File: config.mk
export PLATFORM = asap7
export DESIGN_NAME = dmi_responder
export DESIGN_NICKNAME = d
export VERILOG_FILES = /design/src/rtl/dmi_responder.sv
export SDC_FILE = /design/constraint.sdc
export NUM_CORES = 1
export LEC_CHECK = 0
export BUFFER_PORTS_ARGS = -buffer_cell BUFx2_ASAP7_75t_R
export CAP_MARGIN = 20
export CORE_MARGIN = 1.5
export CORE_UTILIZATION = 40
export CORNER = BC
export CTS_CLUSTER_SIZE = 24
export DETAILED_ROUTE_END_ITERATION = 8
export SLEW_MARGIN = 20
export SYNTH_ARGS = -nofsm -noshare
export SYNTH_HDL_FRONTEND = slang
export SYNTH_SLANG_ARGS = --single-unit
File: constraint.sdc
# times in ps, capacitances in fF
create_clock -name clk_i -period 310 [get_ports clk_i]
set_clock_uncertainty 20 [all_clocks]
set_input_delay 62 -clock clk_i [delete_from_list [all_inputs] [get_ports clk_i]]
set_output_delay 62 -clock clk_i [all_outputs]
set_load 1 [all_outputs]
File: src/rtl/dmi_responder.sv
// dmi_responder: single-hart RISC-V DMI register responder (data0/1, dmcontrol, dmstatus, abstractcs).
// Define DMI_ERR_RESP_EN to answer unmapped addresses and op==3 with resp=2 (failed).
package dm;
  typedef struct packed {
    logic [6:0]  addr;
    logic [1:0]  op;
    logic [31:0] data;
  } dmi_req_t;
  typedef struct packed {
    logic [31:0] data;
    logic [1:0]  resp;
  } dmi_resp_t;
endpackage

module dmi_responder #(
  parameter logic [3:0]  DmVersion = 4'd2,
  parameter int unsigned DataCount = 2
) (
  input  logic          clk_i,
  input  logic          rst_i,
  input  logic          dmi_clear_i,
  input  dm::dmi_req_t  dmi_req_i,
  input  logic          dmi_req_valid_i,
  output logic          dmi_req_ready_o,
  output dm::dmi_resp_t dmi_resp_o,
  output logic          dmi_resp_valid_o,
  input  logic          dmi_resp_ready_i,
  output logic          haltreq_o,
  output logic          resumereq_o,
  output logic          ndmreset_o,
  output logic          dmactive_o,
  input  logic          hart_halted_i,
  input  logic          hart_resumeack_i
);
  typedef enum logic {IDLE, RESP} state_e;
  localparam logic [3:0] DcBits = 4'(DataCount);
  localparam logic HasData1 = DataCount == 2;
  state_e state_q, state_d;
  dm::dmi_resp_t resp_q, resp_d;
  logic [31:0] data0_q, data0_d, data1_q, data1_d, rdata;
  logic dmactive_q, dmactive_d, ndmreset_q, ndmreset_d, haltreq_q, haltreq_d;
  logic resumereq_q, resumereq_d, resumeack_q, resumeack_d;
  logic accept, mapped, err, rd, wr, wr_ctl;
  always_comb begin
    accept = state_q == IDLE && dmi_req_valid_i && !dmi_clear_i;
    mapped = 1'b1;
    rdata = '0;
    case (dmi_req_i.addr)
      7'h04: rdata = data0_q;
      7'h05: begin rdata = HasData1 ? data1_q : '0; mapped = HasData1; end
      7'h10: rdata = {haltreq_q, 29'b0, ndmreset_q, dmactive_q};
      7'h11: rdata = {14'b0, {2{resumeack_q}}, 4'b0, {2{!hart_halted_i}}, {2{hart_halted_i}}, 1'b1, 3'b0, DmVersion};
      7'h16: rdata = {28'b0, DcBits};
      default: mapped = 1'b0;
    endcase
`ifdef DMI_ERR_RESP_EN
    err = !mapped || dmi_req_i.op == 2'd3;
`else
    err = 1'b0;
`endif
    rd = accept && !err && dmi_req_i.op == 2'd1;
    wr = accept && !err && dmi_req_i.op == 2'd2 && mapped;
    wr_ctl = wr && dmi_req_i.addr == 7'h10;
    state_d = dmi_clear_i ? IDLE : accept ? RESP : (state_q == RESP && dmi_resp_ready_i) ? IDLE : state_q;
    resp_d = dmi_clear_i ? '0 : accept ? {rd ? rdata : 32'h0, err ? 2'd2 : 2'd0} : resp_q;
    dmactive_d = wr_ctl ? dmi_req_i.data[0] : dmactive_q;
    ndmreset_d = wr_ctl ? dmi_req_i.data[1] : ndmreset_q;
    haltreq_d = wr_ctl ? dmi_req_i.data[31] : haltreq_q;
    resumereq_d = wr_ctl && dmi_req_i.data[30];
    resumeack_d = resumereq_d ? 1'b0 : resumeack_q || hart_resumeack_i;
    // data registers are forced to zero whenever the DM is inactive
    data0_d = !dmactive_q ? '0 : (wr && dmi_req_i.addr == 7'h04) ? dmi_req_i.data : data0_q;
    data1_d = (!dmactive_q || !HasData1) ? '0 : (wr && dmi_req_i.addr == 7'h05) ? dmi_req_i.data : data1_q;
  end
  always_ff @(posedge clk_i) begin
    if (rst_i) begin
      state_q <= IDLE;
      resp_q <= '0;
      data0_q <= '0;
      data1_q <= '0;
      dmactive_q <= 1'b0;
      ndmreset_q <= 1'b0;
      haltreq_q <= 1'b0;
      resumereq_q <= 1'b0;
      resumeack_q <= 1'b0;
    end else begin
      state_q <= state_d;
      resp_q <= resp_d;
      data0_q <= data0_d;
      data1_q <= data1_d;
      dmactive_q <= dmactive_d;
      ndmreset_q <= ndmreset_d;
      haltreq_q <= haltreq_d;
      resumereq_q <= resumereq_d;
      resumeack_q <= resumeack_d;
    end
  end
  assign dmi_req_ready_o = state_q == IDLE;
  assign dmi_resp_valid_o = state_q == RESP;
  assign dmi_resp_o = resp_q;
  assign haltreq_o = haltreq_q;
  assign ndmreset_o = ndmreset_q;
  assign dmactive_o = dmactive_q;
  assign resumereq_o = resumereq_q;
endmodule

Yosys cells after proc, flatten, opt, wreduce, memory -nomap -nowiden
Index checks and enable logic that the tools add are counted.
{"block": "word_totals", "n_memories": 0, "ramBits": 0, "latch_bits": 0, "inputBits": 48, "mem_bits_ro": 0, "ff_bits": 102, "output_inout_bits": 40, "word_cells": 41}
{"block": "op_classes", "n_bitwise": 2, "shifts": 0, "add_sub_neg": 0, "div_mod_pow": 0, "muxes": 5, "mul": 0, "eq_ne": 7, "order_cmp": 0, "n_reduce_logical": 18}
{"op": "case mux 32 bit (5 select lines)", "n": 1}
{"op": "two-way mux 32 bit", "n": 1}
{"op": "== test 7 x 5 -> 1 bit (second input constant)", "n": 3}
{"op": "== test 7 x 3 -> 1 bit (second input constant)", "n": 2}
{"op": "logical AND 1 bit", "n": 10}
{"op": "OR reduction 2 bit", "n": 3}
{"op": "OR reduction 5 bit", "n": 1}
{"op": "two-way mux 1 bit", "n": 3}
{"op": "== test 2 x 1 -> 1 bit (second input constant)", "n": 1}
{"op": "== test 2 bit (second input constant)", "n": 1}
{"op": "logical NOT 1 bit", "n": 2}
{"op": "inverter 1 bit", "n": 2}
{"op": "nonzero test 2 bit", "n": 1}
{"op": "logical OR 1 bit", "n": 1}

Logic depth before layout (Yosys ltp)
Gate-level depths: netlist of the first run.
{"block": "depth", "depth_word": 8, "mapped_depth": 8, "ltp_nobuf": 5}

Worst setup path before layout of the first run
No wires, ideal clock.
{"block": "synth_path", "path_type": "in2reg", "start": "input dmi_req_i[40] (netlist name)", "end": "register data0_q[11]", "cell_stages": 7, "setup_time_ps": 15.2, "slack_ps": 58.9, "required_time_ps": 274.8, "path_buffers": 2, "arrival_time_ps": 215.9, "cell_sequence": "OR3x2 OR3x2 OR4x1 BUFx6f BUFx12f NAND2x1 OA211x2"}
{"block": "synth_between", "elab_chain_cells": 5, "elab_cells_between_ends": 9, "cone_classes": "eq/ne: 5; mux: 1; reduce/logical: 3"}
{"item": "start, declared", "line": "22", "source": "input dm::dmi_req_t dmi_req_i,"}
{"item": "== test 7 x 5 -> 1 bit (tied with other cells)", "line": "48", "source": "case (dmi_req_i.addr)"}
{"item": "OR reduction 5 bit (no line)"}
{"item": "two-way mux 1 bit", "line": "48"}
{"item": "logical AND 1 bit", "line": "62", "source": "wr = accept && !err && dmi_req_i.op == 2'd2 && mapped;"}
{"item": "logical AND 1 bit *", "line": "72", "source": "data0_d = !dmactive_q ? '0 : (wr && dmi_req_i.addr == 7'h04) ? dmi_req_i.data : data0_q;"}
{"item": "end signal, assigned", "line": "89", "source": "data0_q <= data0_d;"}
{"item": "end, declared", "line": "40", "source": "logic [31:0] data0_q, data0_d, data1_q, data1_d, rdata;"}
Every way passes the cells marked *; elsewhere a longest branch is shown, timed or not.
A chain may end at the register's enable or synchronous reset.

Worst setup path in the final report of the first run
{"block": "layout_path", "start": "register state_q, in the netlist dmi_resp_valid_o", "end": "register data0_q[16]"}
{"block": "layout_between", "elab_chain_cells": 6}
{"item": "start, declared", "line": "38", "source": "state_e state_q, state_d;"}
{"item": "start signal, assigned", "line": "87", "source": "state_q <= state_d;"}
{"item": "inverter 1 bit", "line": "45", "source": "accept = state_q == IDLE && dmi_req_valid_i && !dmi_clear_i;"}
{"item": "logical AND 1 bit (2 in a row)", "line": "45"}
{"item": "logical AND 1 bit (2 in a row)", "line": "62"}
{"item": "logical AND 1 bit", "line": "72"}
Every way passes these cells.

==> Flow_metrics.wiki, run 1 <==
{| class="wikitable"
! Metric !! Value
|-
| Outcome || completed
|-
| Biggest fanout along the worst timing path || 35
|-
| RePlAce Congestion || 0.530
|-
| Slew Limit Fails || 0
|-
| Crit path max-delay cell type || DFFHQNx1_ASAP7_75t_R
|-
| P_sw || 212 uW
|-
| Post-Place Cell Area || 73.5 um2
|-
| Number of instances in the synthesized netlist || 503
|-
| CP Data Required Time || 332 ps
|-
| Share of the yosys chip area belonging to registers || 44.2%
|-
| Number of buffers on the longest clock path || 2
|-
| Post-route core utilization || 46.3%
|-
| WL/cell || 2.10 um
|-
| Total I/O pin count || 88
|-
| Total via count after detailed routing || 4,584
|-
| Count of state elements after synthesis || 102
|-
| Internal cell power || 705 uW
|-
| Type of the worst setup path || flip-flop to flip-flop
|-
| Layout Nets || 618
|-
| Per-cell via count in the routed design || 6.85
|-
| Achievable frequency || 4.08 GHz
|-
| Switching portion of total power || 23.1%
|-
| Hold crit path type || input pin to flip-flop
|-
| Critical path's most frequent cell || NAND2x1_ASAP7_75t_R
|-
| Endpoints failing hold || 0
|-
| Count of input and output buffers || 85
|-
| Number of cell instances on the worst register-to-register path || 6
|-
| Kind of cell adding the most delay to the critical path || simple AND/OR/NAND/NOR gates
|-
| Worst VDD drop || 3.88 mV
|-
| Clock insertion delay at the later pin of the skew report || 50 ps
|-
| Routed wire length || 1400 um
|-
| Synthesis Warnings || 1
|-
| TritonCTS Sinks || 102
|-
| Worst Hold Depth || 3
|-
| Power density of the placed cells || 12,000 mW/mm2
|-
| WHS Endpoint || dmi_resp_valid_o
|-
| Cell at the root of the clock tree || BUFx4_ASAP7_75t_R
|-
| Final clock period utilization by the worst path || 79.1%
|-
| Data arrival time at the worst-slack endpoint || 268 ps
|-
| Detail Route Antenna Nets || 0
|-
| Vias in the first global route || 4,347
|-
| Cell area after synthesis || 67.3 um2
|-
| Placed wire-length estimate after detailed placement || 989 um
|-
| Start point of the worst hold path || dmi_resp_ready_i
|-
| Num CTS Buffers || 9
|-
| CTS tree || built
|-
| Slew at the pin with the worst max-slew slack || 115 ps
|-
| Wire length of the first global-routing pass || 2230 um
|-
| Setup violators final || 0
|-
| Number of distinct library cells after synthesis || 29
|-
| Sum Neg Setup Slack || 0 ps
|-
| Area Growth Syn to Fin || 13.1%
|-
| Die outline width || 16.0 um
|-
| GRT Util Overall || 6.66%
|-
| Initial drt markers || 92
|-
| Number of diodes || 0
|-
| Count of TritonRoute iterations in the first routing pass || 4
|-
| Maximum Capacitance Violations || 0
|-
| Register-to-register setup slack || 65 ps
|-
| Clock slew at the register clock pins of the worst setup and hold paths || 23 ps
|-
| Post_cts resized || 0
|-
| Number of rows created at floorplan || 47
|-
| Worst path buffer plus inverter count || 1
|-
| RSZ-0062 raised after global routing || false
|-
| CP Cell Sequence || NAND2x1, OR4x1, OR4x2, BUFx6f, NAND2x1, OA211x2
|-
| Number of H-tree levels || 3
|-
| Fill cell total of the finished layout || 888
|-
| Synth Area per Inst || 0.134 um2
|-
| Leakage power || 0.0484 uW
|-
| Relative contribution of the clock network to total power || 40.0%
|-
| Aggregate global routing overflow || 0
|-
| Stage delay of the slowest cell on the critical path || 49 ps
|-
| Chip height || 16.0 um
|-
| Kind of start point of the critical path || flip-flop
|-
| Final worst path period need || 245 ps
|-
| Finished layout cell area || 76.2 um2
|-
| Sequential share of power || 53.7%
|-
| Worst reg2reg path startpoint || dmi_resp_valid_o
|-
| Core Area || 164 um2
|-
| End of the worst register-to-register path || data0_q[16]
|-
| Post-route DRC || 0
|-
| Kind of capture point of the worst setup path || flip-flop
|-
| Comb power frac || 6.3%
|-
| Die area || 255 um2
|-
| Layout cell share with drive strength beyond 1 || 41.4%
|-
| Relative max-transition margin || 64.2%
|-
| Initial Utilization || 40.9%
|-
| Maximum number of pins on one net before global-route repair || 43
|}
## cell families (layout without fill, tap and decap cells)
family | after synthesis | after routing | share of synthesized area [%]
and+or+nand+nor | 168 | 168 | 22.5
AOI/OAI and AO/OA | 145 | 145 | 24.4
DFF | 102 | 102 | 44.2
buffers and inverters | 87 | 158 | 8.83
other | 1 | 2 | 0.0649
## synth_stat cells (all sizes together)
master / instances / area [um2]
DFFHQN: 102 / 29.7
NAND2: 71 / 6.21
OA211: 68 / 7.93
INV: 47 / 2.06
BUF: 40 / 3.89
OR3: 34 / 3.06
AO21: 31 / 2.71
AND2: 26 / 2.27
OAI21: 26 / 3.03
OR2: 12 / 1.05
NOR2: 10 / 0.875
OR4: 10 / 1.06
OA22: 8 / 1.17
AOI22: 4 / 0.583
AOI21: 3 / 0.350
OA21: 3 / 0.306
OR5: 2 / 0.233
AND4: 1 / 0.102
AND5: 1 / 0.117
AO31: 1 / 0.233
NOR3: 1 / 0.160
OAI22: 1 / 0.146
TIELO: 1 / 0.0437
## flip-flops by register name, summed over array words and instances (netlist names)
register,count
data1_q,32
haltreq_o,1
resumeack_q,1
data0_q,32
dmi_resp_valid_o,1
dmi_resp_o,32
ndmreset_o,1
resumereq_o,1
dmactive_o,1
## per-stage QoR
stage | total power, uW | hold slack [ps] | setup WS (ps) | cells
2_1_floorplan | 550 | 14.0 | 58.9 | 504
3_3_place_gp | 571 | 14.7 | 27.9 | 652
3_5_place_dp | 571 | 15.0 | 25.4 | 652
4_1_cts | 922 | 5.97 | 71.6 | 669
5_1_grt | 936 | 5.08 | 58.8 | 669
6_report | 917 | 7.31 | 64.8 | 669
## cells in the final DEF (no fill, tap or decap)
cell                      Yosys  layout
CKINVDCx6p67_ASAP7_75t_R      0       1
TIELOx1_ASAP7_75t_R           1       2
OR3x2_ASAP7_75t_R             3       4
OR4x1_ASAP7_75t_R             7       6
OR3x4_ASAP7_75t_R             1       1
NOR2x1_ASAP7_75t_R           10      10
BUFx2_ASAP7_75t_R            25      86
OR5x1_ASAP7_75t_R             2       2
AO21x1_ASAP7_75t_R           31      31
AO31x2_ASAP7_75t_R            1       1
AOI22x1_ASAP7_75t_R           4       4
OA211x2_ASAP7_75t_R          68      68
OAI22x1_ASAP7_75t_R           1       1
OR2x2_ASAP7_75t_R            12      12
INVx1_ASAP7_75t_R            47      47
AND4x1_ASAP7_75t_R            1       1
OR3x1_ASAP7_75t_R            30      29
AOI21x1_ASAP7_75t_R           3       3
NOR3x1_ASAP7_75t_R            1       1
NAND2x1_ASAP7_75t_R          71      71
OR4x2_ASAP7_75t_R             3       4
OA21x2_ASAP7_75t_R            3       3
DFFHQNx1_ASAP7_75t_R        102     102
BUFx4_ASAP7_75t_R             0       9
BUFx6f_ASAP7_75t_R            4       4
OA22x2_ASAP7_75t_R            8       8
OAI21x1_ASAP7_75t_R          26      26
BUFx12_ASAP7_75t_R            0       1
BUFx24_ASAP7_75t_R            0       2
INVx3_ASAP7_75t_R             0       3
AND5x1_ASAP7_75t_R            1       1
AND2x2_ASAP7_75t_R           26      26
BUFx3_ASAP7_75t_R             8       5
## timing repair
item	in CTS	in global routing
setup endpoints to repair	0	0
setup buffers	0	0
endpoints found under the hold margin	1	0
hold buffers	1	0
## power groups by stage
stage	Combinational [uW]	Clock, uW	Sequential, uW
2_1_floorplan	37.1	0	513
3_3_place_gp	57.4	0	513
3_5_place_dp	57.6	0	513
4_1_cts	58.0	372	493
5_1_grt	60.5	383	493
6_report	57.7	366	493
## final cells by class
| cell class | instances | area (um2) | share of cell area [%] |
|---|---|---|---|
| Tap cell | 94 | 2.74 | 3.60 |
| Clock inverter | 4 | 0.569 | 0.747 |
| Multi-Input combinational cell | 313 | 31.6 | 41.5 |
| Sequential cell | 102 | 29.7 | 39.1 |
| Timing Repair Buffer | 95 | 7.29 | 9.57 |
| Inverter | 47 | 2.06 | 2.70 |
| Clock buffer | 12 | 2.03 | 2.66 |
| Tie cell | 2 | 0.0875 | 0.115 |
## per-layer routing
metal,track usage (%),up-vias,wire length [um]
M7,0,-,0
M6,0,0,0
M5,2.37,0,48
M4,2.50,44,127
M3,12.1,233,626
M2,15.6,2458,602
M1,-,1849,-
## worst min-delay path, stage by stage
cell                delay [ps]
BUFx2_ASAP7_75t_R           10
OA21x2_ASAP7_75t_R          14
NOR2x1_ASAP7_75t_R           6
## how the worst max path moves through the flow
stage / startpoint / to / slack [ps] / depth (start not counted)
final: dmi_resp_valid_o / data0_q[16] / 65 / 6
after global routing: dmi_resp_valid_o / data0_q[16] / 59 / 6
after CTS: dmi_resp_valid_o / data0_q[16] / 72 / 6
after detailed placement: dmi_req_i[40] / data0_q[20] / 25 / 7
after global placement: dmi_req_i[40] / data0_q[25] / 28 / 7
after floorplan: dmi_req_i[40] / data0_q[11] / 59 / 7
Note: power is estimated with default switching activity, not from simulation.
==> inputs of run 2 (changes only) <==
clock period = 240 ps   (was 310 ps; I/O delays follow)
==> Flow_metrics.wiki, run 2 (synthesis results as in run 1) <==
{| class="wikitable"
! Metric !! Value
|-
| Total I/O pin count || 88 (unchanged)
|-
| Count of input and output buffers || 85 (unchanged)
|-
| Slew at the pin with the worst max-slew slack || 92.8 ps (-21.7 ps)
|-
| Maximum Capacitance Violations || 0 (unchanged)
|-
| Setup violators final || 0 (unchanged)
|-
| Layout cell share with drive strength beyond 1 || 46.4% (+5.0 points)
|-
| Vias in the first global route || 4,586 (+5.5%)
|-
| Slew Limit Fails || 0 (unchanged)
|-
| Per-cell via count in the routed design || 6.64 (-3.1%)
|-
| Number of buffers on the longest clock path || 2 (unchanged)
|-
| Final WS setup || 18.5 ps (-46.3 ps)
|-
| Final clock period utilization by the worst path || 92.3% (+13 points)
|-
| Initial drt markers || 112 (+22%)
|-
| Clock slew at the register clock pins of the worst setup and hold paths || 23 ps (about the same)
|-
| Commonest non-fill, non-tap cells in the layout || BUFx2_ASAP7_75t_R, DFFHQNx1_ASAP7_75t_R, NAND2x1_ASAP7_75t_R
|-
| Register-to-register setup slack || 19 ps (-46 ps)
|-
| Data arrival time at the worst-slack endpoint || 244 ps (-24 ps)
|-
| Count of TritonRoute iterations in the first routing pass || 2 (-2)
|-
| Biggest fanout along the worst timing path || 22 (-37%)
|-
| Total via count after detailed routing || 4,799 (+4.7%)
|-
| Cell at the root of the clock tree || BUFx4_ASAP7_75t_R
|-
| Achievable frequency || 4.52 GHz (+11%)
|-
| Number of rows created at floorplan || 47 (unchanged)
|-
| Hold crit path type || input pin to flip-flop
|-
| RePlAce Congestion || 0.536 (+1.1%)
|-
| Die area || 255 um2 (unchanged)
|-
| CTS tree || built
|-
| Number of diodes || 0 (unchanged)
|-
| CP Data Required Time || 262 ps (-70 ps)
|-
| Count of placed standard cells in the final layout, fillers left out || 723 (+8.1%)
|-
| Post-route DRC || 0 (unchanged)
|-
| Number of buffers inserted by post-CTS setup repair || 0 (unchanged)
|-
| Routed wire length || 1410 um (+0.50%)
|-
| Final worst path period need || 221 ps (-23.7 ps)
|-
| Commonest non-fill, non-tap cell in the layout || BUFx2_ASAP7_75t_R
|-
| WL/cell || 1.95 um (-7.0%)
|-
| GRT Util Overall || 6.72% (+0.056 points)
|-
| Wire length of the first global-routing pass || 2270 um (+1.7%)
|-
| Placed instance count || 671 (+2.9%)
|-
| Worst setup timing slack at the placement stage || -5.62 ps (-31.0 ps)
|-
| End of the worst register-to-register path || data0_q[3]
|-
| Worst Hold Depth || 4 (+1)
|-
| Post-Place Cell Area || 75.5 um2 (+2.7%)
|-
| Clock insertion delay at the later pin of the skew report || 50 ps (about the same)
|-
| Outcome || completed
|-
| Maximum number of pins on one net before global-route repair || 65 (+51%)
|-
| Number of cell instances on the worst register-to-register path || 6 (unchanged)
|-
| CTS Hold Bufs || 36 (+35)
|-
| Chip height || 16.0 um (unchanged)
|-
| Endpoints failing hold || 0 (unchanged)
|-
| RSZ-0062 raised after global routing || false
|-
| Core Area || 164 um2 (unchanged)
|-
| Initial Utilization || 40.9% (unchanged)
|-
| Worst Hold Slack || 5.54 ps (-1.77 ps)
|-
| Aggregate global routing overflow || 0 (unchanged)
|-
| Leakage power || 0.0524 uW (+8.3%)
|-
| Kind of capture point of the worst setup path || flip-flop
|-
| Finished layout cell area || 80.4 um2 (+5.6%)
|-
| Post_cts resized || 0 (unchanged)
|-
| Layout Nets || 672 (+8.7%)
|-
| Start point of the worst hold path || hart_halted_i
|-
| Die outline width || 16.0 um (unchanged)
|-
| Placed wire-length estimate after detailed placement || 1000 um (+1.5%)
|-
| Power density of the placed cells || 14,800 mW/mm2 (+23%)
|-
| Num CTS Buffers || 9 (unchanged)
|-
| WHS Endpoint || dmi_resp_o[10]
|-
| Number of H-tree levels || 3 (unchanged)
|-
| Worst VDD drop || 4.68 mV (+21%)
|-
| Detail Route Antenna Nets || 0 (unchanged)
|-
| Type of the worst setup path || flip-flop to flip-flop
|-
| Kind of start point of the critical path || flip-flop
|-
| TritonCTS Sinks || 102 (unchanged)
|-
| Area Growth Syn to Fin || 19.4%
|-
| Worst reg2reg path startpoint || dmi_resp_valid_o
|-
| Relative max-transition margin || 71.0% (+6.8 points)
|-
| Pwr Total || 1190 uW (+30%)
|}
run 2: worst max path at each step:
stage,startpoint,to,slack (ps),depth (start not counted)
floorplan,dmi_req_i[40],data0_q[11],3,7
global placement,dmi_req_i[40],data0_q[14],-5,7
detailed placement,dmi_req_i[40],data0_q[3],-6,7
CTS,dmi_resp_valid_o,data0_q[4],20,6
global route,dmi_resp_valid_o,data0_q[15],14,6
finish,dmi_resp_valid_o,data0_q[3],19,6
run 2: cell type report:
class                      instances  area (um2)
clock buffer                      14        2.10
clock inverter                     2       0.190
fill                             872        84.1
inverter                          47        2.06
multi-input combinational        313        31.6
sequential                       102        29.7
tap                               94        2.74
tie                                2      0.0875
timing repair buffer             149        11.9
run 2: per-stage QoR:
| stage | util (%) | TNS [ps] |
|---|---|---|
| after detailed placement | 45.9 | -149 |
| after global routing | 48.9 | 0 |
| final | 48.9 | 0 |
| after CTS | 48.9 | 0 |
| after floorplan | - | 0 |
| after global placement | 45.9 | -124 |
run 2: metal layers:
layer / vias to the layer above / global-route usage (%) / wire [um]
M7: - / 0 / 0
M4: 49 / 2.65 / 115
M1: 1957 / - / -
M2: 2565 / 16.2 / 636
M5: 0 / 2.38 / 50
M6: 0 / 0 / 0
M3: 228 / 11.8 / 610
run 2: power breakdown:
group          internal, uW  switching (uW)  leakage (uW)
Sequential              636           0.490        0.0168
Combinational          49.7            46.0        0.0337
Clock                   232             225       0.00196
Total                   918             271        0.0524
run 2: critical path, cell delays in order, from the launching register on:
cell	delay [ps]
DFFHQNx1_ASAP7_75t_R	48
NAND2x1_ASAP7_75t_R	11
OR4x1_ASAP7_75t_R	34
OR4x2_ASAP7_75t_R	41
BUFx6f_ASAP7_75t_R	24
NAND2x1_ASAP7_75t_R	11
OA211x2_ASAP7_75t_R	20
